===== config.mk =====
export PLATFORM = asap7
export DESIGN_NAME = surf_cin_generator
export DESIGN_NICKNAME = d
export VERILOG_FILES = /design/src/rtl/surf_cin_pkg.sv /design/src/rtl/cin_bitslip.sv /design/src/rtl/surf_cin_generator.sv
export SDC_FILE = /design/constraint.sdc
export NUM_CORES = 1
export LEC_CHECK = 0
export BUFFER_PORTS_ARGS = -buffer_cell BUFx2_ASAP7_75t_R
export CORE_ASPECT_RATIO = 0.9
export CORE_MARGIN = 0.5
export CORE_UTILIZATION = 40
export CORNER = BC
export CTS_CLUSTER_DIAMETER = 30
export CTS_CLUSTER_SIZE = 12
export DETAILED_ROUTE_END_ITERATION = 7
export GPL_TIMING_DRIVEN = 1
export PLACE_DENSITY_LB_ADDON = 0.12
export SLEW_MARGIN = 20
export SYNTH_ARGS = -nofsm -noshare
export SYNTH_HDL_FRONTEND = slang
export SYNTH_SLANG_ARGS = --single-unit

===== constraint.sdc =====
# times in ps, capacitances in fF
create_clock -name clk -period 489 [get_ports clk]
set_clock_uncertainty 5 [all_clocks]
set_input_delay 0 -clock clk [delete_from_list [all_inputs] [get_ports clk]]
set_output_delay 0 -clock clk [all_outputs]
set_load 1 [all_outputs]

===== src/rtl/surf_cin_pkg.sv =====
// surf_cin_pkg: shared types and constants for the SURF command-in word generator
package surf_cin_pkg;
  typedef enum logic [1:0] {M_IDLE = 2'd0, M_TRAIN = 2'd1, M_RUN = 2'd2} mode_t;
  typedef logic [1:0] state_t;
  localparam state_t S_IDLE = 2'd0;
  localparam state_t S_TRAIN = 2'd1;
  localparam state_t S_RUN = 2'd2;
  localparam state_t S_CMD = 2'd3;
  localparam logic [5:0] TRAIN_DEFAULT = 6'b011001;
  function automatic int slip_w(input int w);
    return w > 1 ? $clog2(w) : 1;
  endfunction
endpackage


===== src/rtl/cin_bitslip.sv =====
// cin_bitslip: per-channel bit-slip that delays the word stream by a latched number of bits
module cin_bitslip
  import surf_cin_pkg::*;
#(
  parameter int WIDTH = 6,
  parameter int SW = slip_w(WIDTH)
) (
  input  logic             clk,
  input  logic             rst_b,
  input  logic [WIDTH-1:0] word,
  input  logic [SW-1:0]    rot,
  input  logic             rot_load,
  output logic [WIDTH-1:0] data
);
  logic [SW-1:0] slip;
  logic [WIDTH-1:0] word_prev;
  always_ff @(posedge clk or negedge rst_b)
    if (!rst_b) begin
      slip <= '0;
      word_prev <= '0;
      data <= '0;
    end else begin
      if (rot_load) slip <= int'(rot) >= WIDTH ? SW'(WIDTH - 1) : rot;
      word_prev <= word;
      data <= WIDTH'({word_prev, word} >> slip);
    end
endmodule


===== src/rtl/surf_cin_generator.sv =====
// surf_cin_generator: per-SURF CIN word generator with idle/train/command streams, bit-slip and CLK_SYNC
module surf_cin_generator
  import surf_cin_pkg::*;
#(
  parameter int NSURF = 7,
  parameter int WIDTH = 6,
  parameter logic [WIDTH-1:0] TRAIN_PATTERN = TRAIN_DEFAULT,
  parameter int CMD_BITS = 24,
  parameter int SYNC_DELAY = 16
) (
  input  logic                            clk,
  input  logic                            rst_b,
  input  logic [1:0]                      mode_i,
  input  logic [CMD_BITS-1:0]             cmd_i,
  input  logic                            cmd_valid_i,
  output logic                            cmd_ready_o,
  input  logic [NSURF*slip_w(WIDTH)-1:0]  rot_i,
  input  logic                            rot_load_i,
  input  logic                            sync_req_i,
  output logic                            sync_o,
  output logic                            busy_o,
  output logic [NSURF*WIDTH-1:0]          data_o
);
  localparam int CMD_WORDS = CMD_BITS / WIDTH;
  localparam int WCW = slip_w(CMD_WORDS);
  localparam int SW = slip_w(WIDTH);
  localparam int DW = slip_w(SYNC_DELAY + 1);
  state_t state, state_d, mode_state;
  logic [WCW-1:0] wcnt, wcnt_d;
  logic [CMD_BITS-1:0] cmd_q, cmd_d;
  logic [WIDTH-1:0] word_q, word_d;
  logic last, accept, req_q;
  logic [DW-1:0] sync_cnt;
  // word_q is built from next-state values so word 0 lands one edge after acceptance
  always_comb begin
    last = state == S_CMD && wcnt == WCW'(CMD_WORDS - 1);
    cmd_ready_o = mode_i == M_RUN && (state == S_RUN || last);
    accept = cmd_valid_i && cmd_ready_o;
    mode_state = mode_i == M_TRAIN ? S_TRAIN : mode_i == M_RUN ? S_RUN : S_IDLE;
    state_d = accept || (state == S_CMD && !last) ? S_CMD : mode_state;
    wcnt_d = accept ? '0 : state == S_CMD ? wcnt + 1'b1 : wcnt;
    cmd_d = accept ? cmd_i : state == S_CMD ? cmd_q << WIDTH : cmd_q;
    word_d = state_d == S_CMD ? cmd_d[CMD_BITS-1 -: WIDTH] : state_d == S_TRAIN ? TRAIN_PATTERN : '0;
  end
  assign busy_o = state == S_CMD;
  always_ff @(posedge clk or negedge rst_b)
    if (!rst_b) begin
      state <= S_IDLE;
      wcnt <= '0;
      cmd_q <= '0;
      word_q <= '0;
      req_q <= 1'b0;
      sync_cnt <= '0;
      sync_o <= 1'b0;
    end else begin
      state <= state_d;
      wcnt <= wcnt_d;
      cmd_q <= cmd_d;
      word_q <= word_d;
      req_q <= sync_req_i;
      if (sync_req_i && !req_q) begin
        sync_cnt <= DW'(SYNC_DELAY);
        sync_o <= 1'b0;
      end else if (sync_cnt != '0) sync_cnt <= sync_cnt - 1'b1;
      else sync_o <= 1'b1;
    end
  for (genvar n = 0; n < NSURF; n++) begin : g_ch
    cin_bitslip #(.WIDTH(WIDTH), .SW(SW)) u_slip (
      .clk(clk),
      .rst_b(rst_b),
      .word(word_q),
      .rot(rot_i[n*SW +: SW]),
      .rot_load(rot_load_i),
      .data(data_o[n*WIDTH +: WIDTH])
    );
  end
endmodule

After elaboration in Yosys (flattened, before gate mapping)
Index checks and enable logic that the tools add are counted.

storage, ports and cells
  output and inout bits = 45
  input bits = 52
  bits in registers = 110

cells by class
  multiplexer cells = 20
  reductions and logical operators = 12
  add/sub/neg operators = 2
  order comparisons = 7
  equality and inequality tests = 8
  shift operators = 7

operators with widths
  kind                 number
  $shr 12x3->6         7
  $mux 24              2
  $ge 3x3->1 const B   7
  $mux 3               7
  $mux 5               3
  $eq 2x2->1 const B   5
  $mux 2               5
  $mux 6               1
  $logic_and 1x1->1    5
  $reduce_bool 5->1    1
  $sub 5x1->5 const B  1
  $eq 2x1->1 const B   2
  $reduce_bool 2->1    2
  $add 2x1->2 const B  1
  $logic_not 1->1      2
  $logic_or 1x1->1     2
  $mux 1               2
  $ne 2x2->1 const B   1

Depth between registers and ports, before layout
Gate-level depths: netlist of the first run.

  depth in word-level cells = 10
  gate-level depth with buffers = 7
  gate-level depth less buffers = 5

Cells and area by module
A second synthesis of the first run with hierarchy kept.

second synthesis, totals
  cell total of the unflattened synthesis = 718
  area total of the unflattened synthesis = 108.271 um^2

modules (own cells, without submodules)
  module              cells each  sequential area each (um^2)  times used  area an instance (um^2)
  cin_bitslip         77          5.686                        7           11.577
  surf_cin_generator  179         13.268                       1           27.235

Least setup slack after synthesis of the first run
Ideal clock, no wire load.

  path kind = reg-to-reg
  from = register wcnt[1]
  to = register cmd_q[10]
  setup slack = 323.4 ps
  arrival time = 145.9 ps
  period minus slack after synthesis = 165.6 ps
  setup time = 14.6 ps
  required time = 469.4 ps
  stages on the path, launching flop included = 5
  cell sequence = DFFASRHQNx1 > OAI21x1 > BUFx2 > AO32x1 > OA21x2

between the ends
  word-level cells in the longest chain between the ends = 6
  elaborated cells on any way between the ends = 7
  those cells by class = eq/ne (1); mux (1); reduce/logical (5)

ends and longest elaborated chain
  what                                          line                      source
  start: declaration                            surf_cin_generator.sv:29  logic [WCW-1:0] wcnt, wcnt_d;
  start signal: assignment                      surf_cin_generator.sv:57  wcnt <= wcnt_d;
  $eq 2x2->1 (*)                                surf_cin_generator.sv:36  last = state == S_CMD && wcnt == WCW'(CMD_WORDS - 1);
  $logic_and 1x1->1 (*)                         surf_cin_generator.sv:36
  $logic_or 1x1->1 (*)                          surf_cin_generator.sv:37  cmd_ready_o = mode_i == M_RUN && (state == S_RUN || last);
  $logic_and 1x1->1 (*)                         surf_cin_generator.sv:37
  $logic_and 1x1->1 (*)                         surf_cin_generator.sv:38  accept = cmd_valid_i && cmd_ready_o;
  $mux 24 or $reduce_bool 2->1 (tied branches)  n/a
  end signal: assignment                        surf_cin_generator.sv:58  cmd_q <= cmd_d;
  end: declaration                              surf_cin_generator.sv:30  logic [CMD_BITS-1:0] cmd_q, cmd_d;

Mark *: on every way between the ends. The rest lies on a longest branch, timed or not.
A chain may end at the register's enable or synchronous reset.

Worst setup path in the final report of the first run
  from = register state[1]
  to = register cmd_q[6]

between the ends
  word-level cells in the longest chain between the ends = 6
  elaborated cells on any way between the ends = 8
  those cells by class = eq/ne (2); mux (1); reduce/logical (5)

ends and longest elaborated chain
  what                                          line                                                source
  start: declaration                            surf_cin_generator.sv:28                            state_t state, state_d, mode_state;
  start signal: assignment                      surf_cin_generator.sv:56                            state <= state_d;
  $eq 2x2->1                                    surf_cin_generator.sv:36, surf_cin_generator.sv:42
  $logic_and 1x1->1                             surf_cin_generator.sv:36
  $logic_or 1x1->1                              surf_cin_generator.sv:37
  $logic_and 1x1->1                             surf_cin_generator.sv:37
  $logic_and 1x1->1                             surf_cin_generator.sv:38
  $mux 24 or $reduce_bool 2->1 (tied branches)  n/a

Several ways; a longest one is shown, not always the timed one.

==> out/qor.log, run 1 <==
INFO  run_status     status=completed
INFO  detailed_routing route.antenna.remaining_nets=0
INFO  finish         final_core_utilization=0.511
INFO  placed_design  place.port_buffers=96
INFO  clock_tree     cts_buffers=9
INFO  clock_tree     cts_num_sinks=104
INFO  synthesis      cell_type_contributing_the_most_total_cell_area_after_synthesis=DFFASRHQNx1_ASAP7_75t_R
INFO  finish         post_layout_inst_area=122squm
INFO  power_and_ir_drop power.leakage=63.2nW
INFO  worst_setup_path worst-r2r-cell-count=5
INFO  finish         insertedDiodeCount=0
INFO  grt            wire_length_of_the_first_global_routing_pass=3.46mm
INFO  floorplanning  core_area=239squm
INFO  synthesis      synth-async-reset-ratio=1.00
INFO  placed_design  detailed_place.area=106squm
INFO  detailed_routing dr_total_vias=8,153
INFO  finish         share_of_final_layout_standard_cells_stronger_than_drive_strength_1=0.495
INFO  worst_setup_path timing.reg2reg.setup_slack=257ps
INFO  clock_tree     clock-root-buffer=BUFx4_ASAP7_75t_R
INFO  sta            finalSetupTns=0ps
INFO  synthesis      syn_avg_cell_area=0.133squm
INFO  synthesis      synth.top_cell.area_share=0.405
INFO  sta            finalMaxSlewViolations=0
INFO  detailed_routing first_pass_iters=4
INFO  worst_setup_path worstReg2RegStart=state[1]$_DFF_PN0_
INFO  placed_design  dp_hpwl=1.37mm
INFO  clock_tree     insertion_delay=53ps
INFO  min_path       hp-start=cmd_i[7]
INFO  detailed_routing avgViaCountPerCell=6.87
INFO  floorplanning  num_io_pins=97
INFO  detailed_routing wirelength=2.19mm
INFO  min_path       worst_hold_path.endpoint=cmd_q[7]$_DFFE_PN0P_
INFO  synthesis      synth.yosys.seq_area_share=0.405
INFO  sta            final_critical_path_setup_slack=257ps
INFO  worst_setup_path worstPathArrival=266ps
INFO  floorplanning  dieWidth=17.5um
INFO  sta            hold_violations=0
INFO  placed_design  place_congestion=0.558
INFO  sta            slew_headroom=0.455
INFO  min_path       min_delay_path_depth=6
INFO  grt            grt_start_max_net_pins=59
INFO  detailed_routing dr.first_iter.drc_count=314
INFO  clock_tree     cts_tree=done
INFO  detailed_routing drc=0
INFO  detailed_routing wl_m2=860um
INFO  floorplanning  die_footprint=276squm
INFO  detailed_routing wl_m3=1.11mm
INFO  worst_setup_path worst-setup-path-type=flip-flop to flip-flop
INFO  floorplanning  start_util=0.409
INFO  power_and_ir_drop totalPowerFinal=1.13mW
INFO  clock_tree     clk_pin_slew=26ps
INFO  sta            setup-violations-final=0
INFO  synthesis      synth_cells=731
INFO  grt            global_route.usage.total=0.0966
INFO  synthesis      ys_top_cells_by_count=DFFASRHQNx1_ASAP7_75t_R (104), OA211x2_ASAP7_75t_R (104), NAND2x1_ASAP7_75t_R (103), OA21x2_ASAP7_75t_R (85), INVx1_ASAP7_75t_R (76)
INFO  grt            first_global_vias=7,344
INFO  power_and_ir_drop worst_ir_drop_vdd=0.00294V
INFO  finish         layout.cells.non_filler=1,187
INFO  synthesis      ys_top_cells_by_area=DFFASRHQNx1_ASAP7_75t_R (40%), OA211x2_ASAP7_75t_R (12%), NAND2x1_ASAP7_75t_R (9.2%)
INFO  worst_setup_path path_max_fanout=24
INFO  finish         total_area_of_multi_input_combinational_cells=47.3squm
INFO  run            maxcap_violations=0
INFO  worst_setup_path worstSetupEndpointType=flip-flop
INFO  min_path       hold_path_class=input pin to flip-flop
INFO  sta            fin_worst_hold_slack=1.97ps
INFO  sta            grt_setup_unrepaired=no
INFO  worst_setup_path rr_endpoint=cmd_q[6]$_DFFE_PN0P_
INFO  synthesis      post_synth_instance_area=97.5squm
INFO  finish         areaGrowthSynthToFinish=25.2%
INFO  synthesis      yosys.cell_types.count=30
INFO  floorplanning  fp.dieH=15.8um
INFO  sta            timing.final.crit_period=232ps
INFO  detailed_routing wl_per_cell=1.85um
INFO  sta            max_freq=4.31GHz
INFO  finish         nFillCells=1,362
INFO  clock_tree     clockBufferDepth=2
INFO  worst_setup_path timing.critical_path.from_type=flip-flop
INFO  sta            min_period_over_period=0.475
INFO  synthesis      yosysWarningCount=1
INFO  power_and_ir_drop power.density_cell_area=9240nW/um^2
INFO  detailed_routing wl_m4=180um
INFO  worst_setup_path worstPathRequired=523ps
INFO  placed_design  placed_instances=975
INFO  grt            gr-total-overflow=0
INFO  placed_design  pre_cts_ws=276ps
INFO  synthesis      ys_ff_latch=104
INFO  finish         num-nets-final=1,127
INFO  sta            worstMarginPinSlew=175ps
INFO  floorplanning  rows=54
INFO  finish         area.sequential=39.4squm
INFO  synthesis      ys_dominant_reg_cell=DFFASRHQNx1_ASAP7_75t_R
INFO  clock_tree     htree_num_levels=3
## final cells by class
| cell class | count | share of cell area |
|---|---|---|
| multi-input combinational | 475 | 0.388 |
| sequential | 104 | 0.323 |
| timing repair buffer | 294 | 0.176 |
| tie | 104 | 0.0373 |
| inverter | 87 | 0.0338 |
| tap | 108 | 0.0258 |
| clock inverter | 6 | 0.00848 |
| clock buffer | 9 | 0.00753 |
## registers in the layout (all words and copies together), names as in the netlist
register and cells:
state 2, wcnt 2, g_ch.u_slip.word_prev 6, sync_cnt 5, sync_o 1, cmd_q 18, req_q 1, word_q 6
g_ch.u_slip.data 42, g_ch.u_slip.slip 21
## power breakdown
group	total (mW)	switching, mW	internal [mW]
Sequential	0.469	0.0971	0.372
Combinational	0.485	0.198	0.287
Clock	0.174	0.120	0.0548
## per-layer routing
metal,part of all wire,track usage,vias up
M1,-,-,3117
M2,0.39,0.230,4520
M3,0.50,0.200,450
M4,0.082,0.0231,66
M5,0.020,0.0171,0
M6,0,0,0
M7,0,0,-
## critical path: stages (launching register included)
cell and delay, ps:
DFFASRHQNx1_ASAP7_75t_R 48, INVx1_ASAP7_75t_R 8, AND3x1_ASAP7_75t_R 54, NAND3x2_ASAP7_75t_R 62, OA21x2_ASAP7_75t_R 27, BUFx2_ASAP7_75t_R 13
## layout by cell type (no fill, tap or decap), types with 4 or more instances in the layout
master                   count
INVx4_ASAP7_75t_R            4
OA21x2_ASAP7_75t_R          85
AO32x1_ASAP7_75t_R           9
NAND2x1_ASAP7_75t_R        103
TIEHIx1_ASAP7_75t_R        104
AND4x1_ASAP7_75t_R          13
AO221x1_ASAP7_75t_R          5
AND3x1_ASAP7_75t_R          14
OA211x2_ASAP7_75t_R        104
BUFx2_ASAP7_75t_R          293
BUFx4_ASAP7_75t_R            9
INVx3_ASAP7_75t_R            5
OAI21x1_ASAP7_75t_R          9
INVx1_ASAP7_75t_R           76
AND2x2_ASAP7_75t_R          11
AO21x1_ASAP7_75t_R          58
DFFASRHQNx1_ASAP7_75t_R    104
AO21x2_ASAP7_75t_R          10
NOR2x1_ASAP7_75t_R          13
INVx2_ASAP7_75t_R            4
OR3x1_ASAP7_75t_R           36
## worst max-delay path by stage
stage	endpoint	from	slack, ps
finish	cmd_q[6]$_DFFE_PN0P_	state[1]$_DFF_PN0_	257
global route	cmd_q[11]$_DFFE_PN0P_	state[1]$_DFF_PN0_	251
CTS	cmd_q[7]$_DFFE_PN0P_	state[1]$_DFF_PN0_	261
detailed placement	wcnt[0]$_DFFE_PN0P_	state[1]$_DFF_PN0_	276
global placement	wcnt[0]$_DFFE_PN0P_	state[1]$_DFF_PN0_	278
floorplan	cmd_q[10]$_DFFE_PN0P_	wcnt[1]$_DFFE_PN0P_	323
## timing repair
item / 4_1_cts / 5_1_grt
endpoints found under the hold margin: 101 / 0
setup endpoints to repair: 0 / 0
gates resized for setup: 0 / 0
hold buffers: 197 / 0
setup buffers: 0 / 0
## kinds of logic (layout without fill, tap and decap cells)
family                    after synthesis  count (layout)  share of synthesized area
xor gates and xnor gates                1               1                    0.00165
AOI/OAI and AO/OA                     281             281                      0.306
other                                   1             104                   0.000449
DFF                                   104             104                      0.405
and+or+nand+nor                       193             193                      0.177
buffers and inverters                 151             396                      0.110
(Power assumes the default switching activity.)
==> run 2: changes to the inputs <==
Clock period 489 ps to 200 ps, I/O delays scaled along.
==> out/qor.log, run 2 (synthesis results as in run 1) <==
INFO  run_status     status=completed [unchanged]
INFO  detailed_routing wl_m3=1.20mm [was 1.11 mm]
INFO  sta            finalSetupTns=0ps [unchanged]
INFO  detailed_routing wl_per_cell=1.85um [about the same]
INFO  placed_design  place.port_buffers=96 [unchanged]
INFO  clock_tree     cts_buffers=9 [unchanged]
INFO  clock_tree     clockBufferDepth=2 [unchanged]
INFO  finish         layout.cells.non_filler=1,233 [was 1,187]
INFO  detailed_routing wl_m4=159um [was 180 um]
INFO  power_and_ir_drop switching_power=1.04mW [was 0.415 mW]
INFO  sta            setup-violations-final=0 [unchanged]
INFO  clock_tree     insertion_delay=52ps [was 53 ps]
INFO  worst_setup_path worstSetupEndpointType=flip-flop [unchanged]
INFO  power_and_ir_drop power.leakage=67.2nW [was 63.2 nW]
INFO  floorplanning  num_io_pins=97 [unchanged]
INFO  grt            wire_length_of_the_first_global_routing_pass=3.64mm [was 3.46 mm]
INFO  power_and_ir_drop share_seq_of_total_power=0.371 [was 0.416]
INFO  sta            worstMarginPinSlew=84.5ps [was 175 ps]
INFO  detailed_routing dr.first_iter.drc_count=204 [was 314]
INFO  floorplanning  die_footprint=276squm [unchanged]
INFO  worst_setup_path worst-r2r-cell-count=5 [unchanged]
INFO  grt            global_route.usage.total=0.102 [was 0.0966]
INFO  sta            timing.final.crit_period=196ps [was 232 ps]
INFO  clock_tree     clock-root-buffer=BUFx4_ASAP7_75t_R [unchanged]
INFO  floorplanning  core_area=239squm [unchanged]
INFO  sta            final_critical_path_setup_slack=4.30ps [was 257 ps]
INFO  power_and_ir_drop switching_share=0.366 [was 0.368]
INFO  worst_setup_path timing.reg2reg.setup_slack=4ps [was 257 ps]
INFO  finish         regMostFlops=g_ch.u_slip.data [unchanged]
INFO  power_and_ir_drop internal_power=1.80mW [was 0.713 mW]
INFO  sta            min_period_over_period=0.979 [was 0.475]
INFO  finish         largest_reg_flops=42 [unchanged]
INFO  min_path       hold_path_class=input pin to asynchronous set/reset pin [was input pin to flip-flop]
INFO  grt            first_global_vias=7,809 [was 7,344]
INFO  sta            hold_violations=0 [unchanged]
INFO  power_and_ir_drop power.density_cell_area=22,400nW/um^2 [was 9240 nW/um^2]
INFO  floorplanning  start_util=0.409 [unchanged]
INFO  clock_tree     cts.repair_timing.setup_buffer_count=0 [unchanged]
INFO  sta            slew_headroom=0.736 [was 0.455]
INFO  worst_setup_path rr_endpoint=cmd_q[11]$_DFFE_PN0P_ [was cmd_q[6]$_DFFE_PN0P_]
INFO  placed_design  placed_instances=1,007 [was 975]
INFO  placed_design  detailed_place.area=109squm [was 106 sq um]
INFO  detailed_routing avgViaCountPerCell=6.74 [was 6.87]
INFO  sta            max_freq=5.11GHz [was 4.31 GHz]
INFO  worst_setup_path timing.critical_path.from_type=flip-flop [unchanged]
INFO  clock_tree     cts_num_sinks=104 [unchanged]
INFO  detailed_routing route.antenna.remaining_nets=0 [unchanged]
INFO  detailed_routing first_pass_iters=4 [unchanged]
INFO  grt            gr-total-overflow=0 [unchanged]
INFO  power_and_ir_drop totalPowerFinal=2.83mW [was 1.13 mW]
INFO  clock_tree     htree_num_levels=3 [unchanged]
INFO  placed_design  dp_hpwl=1.45mm [was 1.37 mm]
INFO  power_and_ir_drop combinationalPowerShare=0.459 [was 0.430]
INFO  run            maxcap_violations=0 [unchanged]
INFO  placed_design  place_congestion=0.558 [about the same]
INFO  sta            grt_setup_unrepaired=no [unchanged]
INFO  floorplanning  fp.dieH=15.8um [unchanged]
INFO  finish         areaGrowthSynthToFinish=29.6% [was 25.2%]
INFO  finish         share_of_final_layout_standard_cells_stronger_than_drive_strength_1=0.516 [was 0.495]
INFO  clock_tree     post_cts_resize_count=0 [unchanged]
INFO  detailed_routing wl_m2=880um [was 860 um]
INFO  finish         post_layout_inst_area=126squm [was 122 sq um]
INFO  detailed_routing dr_total_vias=8,311 [was 8,153]
INFO  worst_setup_path worst-setup-path-type=flip-flop to flip-flop [unchanged]
INFO  finish         reg.largest.list=g_ch.u_slip.data x42, g_ch.u_slip.slip x21, cmd_q x18 [unchanged]
INFO  worst_setup_path worstPathArrival=230ps [was 266 ps]
INFO  worst_setup_path worstPathRequired=234ps [was 523 ps]
INFO  grt            grt_start_max_net_pins=45 [was 59]
INFO  finish         num-nets-final=1,172 [was 1,127]
INFO  finish         insertedDiodeCount=0 [unchanged]
INFO  worst_setup_path worstReg2RegStart=state[0]$_DFF_PN0_ [was state[1]$_DFF_PN0_]
INFO  power_and_ir_drop worst_ir_drop_vdd=0.00704V [was 0.00294 V]
INFO  sta            finalMaxSlewViolations=0 [unchanged]
INFO  finish         most_frequent_cells_in_the_layout=BUFx2_ASAP7_75t_R (306), OA211x2_ASAP7_75t_R (104), DFFASRHQNx1_ASAP7_75t_R (104), TIEHIx1_ASAP7_75t_R (104), NAND2x1_ASAP7_75t_R (103) [was BUFx2_ASAP7_75t_R (293), OA211x2_ASAP7_75t_R (104), DFFASRHQNx1_ASAP7_75t_R (104), TIEHIx1_ASAP7_75t_R (104), NAND2x1_ASAP7_75t_R (103)]
INFO  finish         final_common_cell=BUFx2_ASAP7_75t_R [unchanged]
INFO  finish         final_core_utilization=0.529 [was 0.511]
INFO  floorplanning  rows=54 [unchanged]
INFO  worst_setup_path path_max_fanout=20 [was 24]
INFO  detailed_routing wirelength=2.29mm [was 2.19 mm]
INFO  clock_tree     cts_tree=done [unchanged]
INFO  detailed_routing drc=0 [unchanged]
INFO  placed_design  pre_cts_ws=20.6ps [was 276 ps]
INFO  sta            fin_worst_hold_slack=3.21ps [was 1.97 ps]
INFO  floorplanning  dieWidth=17.5um [unchanged]
INFO  clock_tree     clk_pin_slew=26ps [about the same]
INFO  power_and_ir_drop clockPowerShare=0.170 [was 0.155]
==> run 2: final cells by class <==
cell class,instances,area [sq um]
fillers,1312,112
well taps,108,3.15
flip-flops and latches,104,39.4
clock buffers,10,1.15
repair buffers,339,25.5
inverters,87,4.13
multi-input cells,475,47.3
tie cells,104,4.55
clock inverters,6,1.11
==> run 2: worst max-delay path by stage <==
stage                                    from               endpoint
after floorplan           wcnt[1]$_DFFE_PN0P_  cmd_q[10]$_DFFE_PN0P_
after global placement    wcnt[1]$_DFFE_PN0P_   cmd_q[2]$_DFFE_PN0P_
after detailed placement  wcnt[1]$_DFFE_PN0P_   cmd_q[2]$_DFFE_PN0P_
after CTS                 wcnt[1]$_DFFE_PN0P_  cmd_q[11]$_DFFE_PN0P_
after global routing      wcnt[1]$_DFFE_PN0P_    word_q[1]$_DFF_PN0_
final                      state[0]$_DFF_PN0_  cmd_q[11]$_DFFE_PN0P_
==> run 2: power groups by stage <==
stage               Combinational [mW]  Sequential [mW]  Clock (mW)
CTS                               1.29             1.05       0.488
detailed placement                1.16             1.07           0
finish                            1.30             1.05       0.480
global route                      1.36             1.06       0.509
floorplan                        0.998             1.05           0
global placement                  1.15             1.07           0
==> run 2: what timing repair did <==
action | CTS | global route
setup endpoints to repair | 0 | 13
endpoints found under the hold margin | 139 | 12
hold buffers | 205 | 5
==> run 2: critical path, stage by stage (launching register included) <==
cell and delay, ps:
DFFASRHQNx1_ASAP7_75t_R 51, INVx1_ASAP7_75t_R 13, OAI21x1_ASAP7_75t_R 26, NAND3x2_ASAP7_75t_R 44, OA21x2_ASAP7_75t_R 26, BUFx2_ASAP7_75t_R 13
==> run 2: metal layers <==
layer / track usage / up-vias / share of wire
M2: 0.236 / 4616 / 0.39
M4: 0.0228 / 53 / 0.070
M1: - / 3208 / -
M3: 0.219 / 434 / 0.53
M5: 0.0172 / 0 / 0.019
M7: 0 / - / 0
M6: 0 / 0 / 0
==> run 3: changes to the inputs <==
Settings changed: ABC_AREA from default to 1, CELL_PAD_IN_SITES_DETAIL_PLACEMENT from default to 1, CELL_PAD_IN_SITES_GLOBAL_PLACEMENT from default to 2, CORE_ASPECT_RATIO 0.9 to default, CORE_UTILIZATION 40 to 35.
==> out/qor.log, run 3 <==
INFO  run_status     status=completed [unchanged]
INFO  finish         areaGrowthSynthToFinish=34.6% [was 29.6%]
INFO  detailed_routing dr.first_iter.drc_count=105 [was 204]
INFO  run            maxcap_violations=0 [unchanged]
INFO  sta            hold_violations=0 [unchanged]
INFO  sta            timing.final.crit_period=194ps [was 196 ps]
INFO  finish         num-nets-final=1,343 [was 1,172]
INFO  grt            first_global_vias=8,510 [was 7,809]
INFO  worst_setup_path worst-setup-path-type=flip-flop to flip-flop [unchanged]
INFO  placed_design  place_congestion=0.526 [was 0.558]
INFO  synthesis      synth_cells=829 [was 731]
INFO  clock_tree     insertion_delay=54ps [was 52 ps]
INFO  worst_setup_path worstPathRequired=237ps [was 234 ps]
INFO  floorplanning  die_footprint=341squm [was 276 sq um]
INFO  sta            worstMarginPinSlew=171ps [was 84.5 ps]
INFO  finish         nFillCells=2,174 [was 1,312]
INFO  finish         total_area_of_multi_input_combinational_cells=55.6squm [was 47.3 sq um]
INFO  worst_setup_path worstPathArrival=230ps [about the same]
INFO  synthesis      synth_compound_gate_area_share=0.289 [was 0.306]
INFO  power_and_ir_drop power.density_cell_area=20,100nW/um^2 [was 22,400 nW/um^2]
INFO  power_and_ir_drop clockPowerShare=0.163 [was 0.170]
INFO  clock_tree     cts_num_sinks=110 [was 104]
INFO  floorplanning  core_area=300squm [was 239 sq um]
INFO  synthesis      yosys.cell_types.count=27 [was 30]
INFO  detailed_routing wl_per_cell=1.80um [was 1.85 um]
INFO  finish         final_common_cell=BUFx2_ASAP7_75t_R [unchanged]
INFO  sta            fin_worst_hold_slack=2.33ps [was 3.21 ps]
INFO  synthesis      synth_comb_area_leader=compound AO/OA/AOI/OAI gates [unchanged]
INFO  finish         post_layout_inst_area=144squm [was 126 sq um]
INFO  finish         regMostFlops=g_ch.u_slip.data [unchanged]
INFO  sta            final_critical_path_setup_slack=6.16ps [was 4.30 ps]
INFO  finish         most_frequent_cells_in_the_layout=BUFx2_ASAP7_75t_R (349), DFFASRHQNx1_ASAP7_75t_R (110), TIEHIx1_ASAP7_75t_R (110) [was BUFx2_ASAP7_75t_R (306), OA211x2_ASAP7_75t_R (104), DFFASRHQNx1_ASAP7_75t_R (104), TIEHIx1_ASAP7_75t_R (104), NAND2x1_ASAP7_75t_R (103)]
INFO  sta            min_period_over_period=0.969 [was 0.979]
INFO  sta            finalMaxSlewViolations=0 [unchanged]
INFO  finish         largest_reg_flops=42 [unchanged]
INFO  grt            wire_length_of_the_first_global_routing_pass=4.06mm [was 3.64 mm]
INFO  finish         reg.largest.list=g_ch.u_slip.data x42, cmd_q x24, g_ch.u_slip.slip x21 [was g_ch.u_slip.data x42, g_ch.u_slip.slip x21, cmd_q x18]
INFO  worst_setup_path worstSetupEndpointType=flip-flop [unchanged]
INFO  placed_design  detailed_place.area=122squm [was 109 sq um]
INFO  sta            finalSetupTns=0ps [unchanged]
INFO  floorplanning  dieWidth=18.5um [was 17.5 um]
INFO  detailed_routing avgViaCountPerCell=6.08 [was 6.74]
INFO  clock_tree     cts_tree=done [unchanged]
INFO  sta            max_freq=5.16GHz [was 5.11 GHz]
INFO  sta            setup-violations-final=0 [unchanged]
INFO  synthesis      ys_dominant_reg_cell=DFFASRHQNx1_ASAP7_75t_R [unchanged]
INFO  finish         share_of_final_layout_standard_cells_stronger_than_drive_strength_1=0.407 [was 0.516]
INFO  worst_setup_path timing.critical_path.from_type=flip-flop [unchanged]
INFO  synthesis      synth.top_cell.area_share=0.391 [was 0.405]
INFO  synthesis      post_synth_instance_area=107squm [was 97.5 sq um]
INFO  power_and_ir_drop worst_ir_drop_vdd=0.00550V [was 0.00704 V]
INFO  placed_design  place.port_buffers=96 [unchanged]
INFO  power_and_ir_drop switching_power=1.15mW [was 1.04 mW]
INFO  synthesis      synth.yosys.seq_area_share=0.391 [was 0.405]
INFO  synthesis      adder_cell_fraction_of_synth_area=0 [unchanged]
INFO  synthesis      ys_top_cells_by_area=DFFASRHQNx1_ASAP7_75t_R (39%), OAI21x1_ASAP7_75t_R (11%), NAND2x1_ASAP7_75t_R (8.7%) [was DFFASRHQNx1_ASAP7_75t_R (40%), OA211x2_ASAP7_75t_R (12%), NAND2x1_ASAP7_75t_R (9.2%)]
INFO  clock_tree     cts_buffers=9 [unchanged]
INFO  synthesis      syn_avg_cell_area=0.129squm [was 0.133 sq um]
INFO  power_and_ir_drop switching_share=0.399 [was 0.366]
INFO  worst_setup_path timing.reg2reg.setup_slack=6ps [was 4 ps]
INFO  clock_tree     clk_pin_slew=26ps [about the same]
INFO  detailed_routing drc=0 [unchanged]
INFO  clock_tree     clock-root-buffer=BUFx4_ASAP7_75t_R [unchanged]
INFO  placed_design  pre_cts_ws=17.0ps [was 20.6 ps]
INFO  synthesis      cell_type_contributing_the_most_total_cell_area_after_synthesis=DFFASRHQNx1_ASAP7_75t_R [unchanged]
INFO  min_path       hold_path_class=input pin to asynchronous set/reset pin [unchanged]
INFO  detailed_routing dr_total_vias=8,652 [was 8,311]
INFO  power_and_ir_drop totalPowerFinal=2.89mW [was 2.83 mW]
INFO  synthesis      ys_ff_latch=110 [was 104]
INFO  synthesis      synth_simple_gate_area_share=0.229 [was 0.177]
INFO  power_and_ir_drop power.leakage=73.0nW [was 67.2 nW]
INFO  detailed_routing route.antenna.remaining_nets=0 [unchanged]
INFO  power_and_ir_drop internal_power=1.74mW [was 1.80 mW]
INFO  synthesis      ys_top_cells_by_count=DFFASRHQNx1_ASAP7_75t_R (110), NAND2x1_ASAP7_75t_R (106), INVx1_ASAP7_75t_R (100), OAI21x1_ASAP7_75t_R (98), AO21x1_ASAP7_75t_R (90) [was DFFASRHQNx1_ASAP7_75t_R (104), OA211x2_ASAP7_75t_R (104), NAND2x1_ASAP7_75t_R (103), OA21x2_ASAP7_75t_R (85), INVx1_ASAP7_75t_R (76)]
INFO  detailed_routing wirelength=2.57mm [was 2.29 mm]
INFO  floorplanning  rows=64 [was 54]
INFO  floorplanning  fp.dieH=18.5um [was 15.8 um]
INFO  worst_setup_path path_max_fanout=4 [was 20]
INFO  grt            grt_start_max_net_pins=44 [was 45]
INFO  synthesis      most_instantiated_library_cell_after_synthesis=DFFASRHQNx1_ASAP7_75t_R
INFO  detailed_routing first_pass_iters=4 [unchanged]
INFO  floorplanning  num_io_pins=97 [unchanged]
INFO  clock_tree     clockBufferDepth=2 [unchanged]
INFO  synthesis      yosys.area_share.xor_xnor=0.00301 [was 0.00165]
INFO  grt            global_route.usage.total=0.0937 [was 0.102]
INFO  finish         area.sequential=41.7squm [was 39.4 sq um]
INFO  clock_tree     htree_num_levels=3 [unchanged]
INFO  grt            gr-total-overflow=0 [unchanged]
INFO  finish         insertedDiodeCount=0 [unchanged]
INFO  power_and_ir_drop share_seq_of_total_power=0.359 [was 0.371]
INFO  synthesis      synth-async-reset-ratio=1.00 [unchanged]
INFO  sta            slew_headroom=0.467 [was 0.736]
INFO  power_and_ir_drop combinationalPowerShare=0.478 [was 0.459]
INFO  placed_design  dp_hpwl=1.70mm [was 1.45 mm]
INFO  synthesis      yosysWarningCount=1 [unchanged]
INFO  floorplanning  start_util=0.355 [was 0.409]
-- run 3: changes by cell type in the layout (fill, tap and decap cells not counted), moves of 32 or more --
| cell | before | now |
|---|---|---|
| NOR2x1_ASAP7_75t_R | 13 | 76 |
| OA211x2_ASAP7_75t_R | 104 | 7 |
| OR3x1_ASAP7_75t_R | 36 | 0 |
| AND2x2_ASAP7_75t_R | 11 | 50 |
| OA21x2_ASAP7_75t_R | 85 | 30 |
| AO21x1_ASAP7_75t_R | 58 | 90 |
| BUFx2_ASAP7_75t_R | 306 | 349 |
| OAI21x1_ASAP7_75t_R | 9 | 98 |
| AOI21x1_ASAP7_75t_R | 1 | 41 |
-- run 3: per-stage QoR --
| step | cells | util |
|---|---|---|
| after floorplan | 938 | - |
| after global placement | 1150 | 0.406 |
| after detailed placement | 1150 | 0.406 |
| after CTS | 1401 | 0.472 |
| after global routing | 1424 | 0.478 |
| final | 1424 | 0.478 |
-- run 3: power groups by stage --
stage               logic, mW  clock network [mW]  registers (mW)
global route             1.45               0.510            1.05
floorplan                1.01                   0            1.03
CTS                      1.37               0.487            1.04
detailed placement       1.23                   0            1.06
finish                   1.38               0.473            1.04
global placement         1.23                   0            1.06
-- run 3: repair_timing --
action | CTS | global route
setup endpoints to repair | 1 | 10
gates resized for setup | 0 | 2
hold buffers | 234 | 19
pin swaps | 1 | 1
hold endpoints to repair | 172 | 17
setup buffers | 1 | 4
-- run 3: path summary, 6_finish.rpt --
| path | startpoint | end | cells past startpoint |
|---|---|---|---|
| worst max-delay path | state[0]$_DFF_PN0_ | word_q[0]$_DFF_PN0_ | 9 |
| worst min-delay path | rst_b | cmd_q[3]$_DFFE_PN0P_ | 6 |
| worst max register to register | state[0]$_DFF_PN0_ | word_q[0]$_DFF_PN0_ | 9 |
| worst min register to register | sync_o$_DFFE_PN0P_ | sync_o$_DFFE_PN0P_ | 1 |
| max in group asynchronous | rst_b | g_ch[1].u_slip.data[2]$_DFF_PN0_ | 7 |
| min in group clk | cmd_i[20] | cmd_q[20]$_DFF_PN0_ | 7 |
-- run 3: logic make-up (layout without fill, tap and decap cells) --
logic type                Yosys count  count (layout)
buffers and inverters             167             525
other                               1             110
and+or+nand+nor                   263             263
DFF                               110             110
xor gates and xnor gates            2               2
AOI/OAI and AO/OA                 286             286
-- run 3: final cells by class --
cell class	count	share of cell area
multi-input cells	551	0.387
well taps	128	0.0260
tie cells	110	0.0335
clock inverters	6	0.00873
flip-flops and latches	110	0.290
inverters	104	0.0324
repair buffers	405	0.214
clock buffers	10	0.00762
-- run 3: metal layers --
layer	track usage	part of all wire	wire length, um	vias to the layer above
M1	-	-	-	3476
M2	0.206	0.39	1000	4833
M3	0.204	0.54	1390	271
M4	0.0186	0.045	115	72
M5	0.0236	0.023	60	0
M6	0	0	0	0
M7	0	0	0	-
-- run 3: critical path, stage by stage, from the launching register on --
cell and delay [ps]:
DFFASRHQNx1_ASAP7_75t_R 54, INVx2_ASAP7_75t_R 10, OAI21x1_ASAP7_75t_R 15, INVx2_ASAP7_75t_R 13, NAND2x1_ASAP7_75t_R 16, NAND2x2_ASAP7_75t_R 15, BUFx3_ASAP7_75t_R 19, OAI21x1_ASAP7_75t_R 10
NAND2x1_ASAP7_75t_R 8, BUFx2_ASAP7_75t_R 13
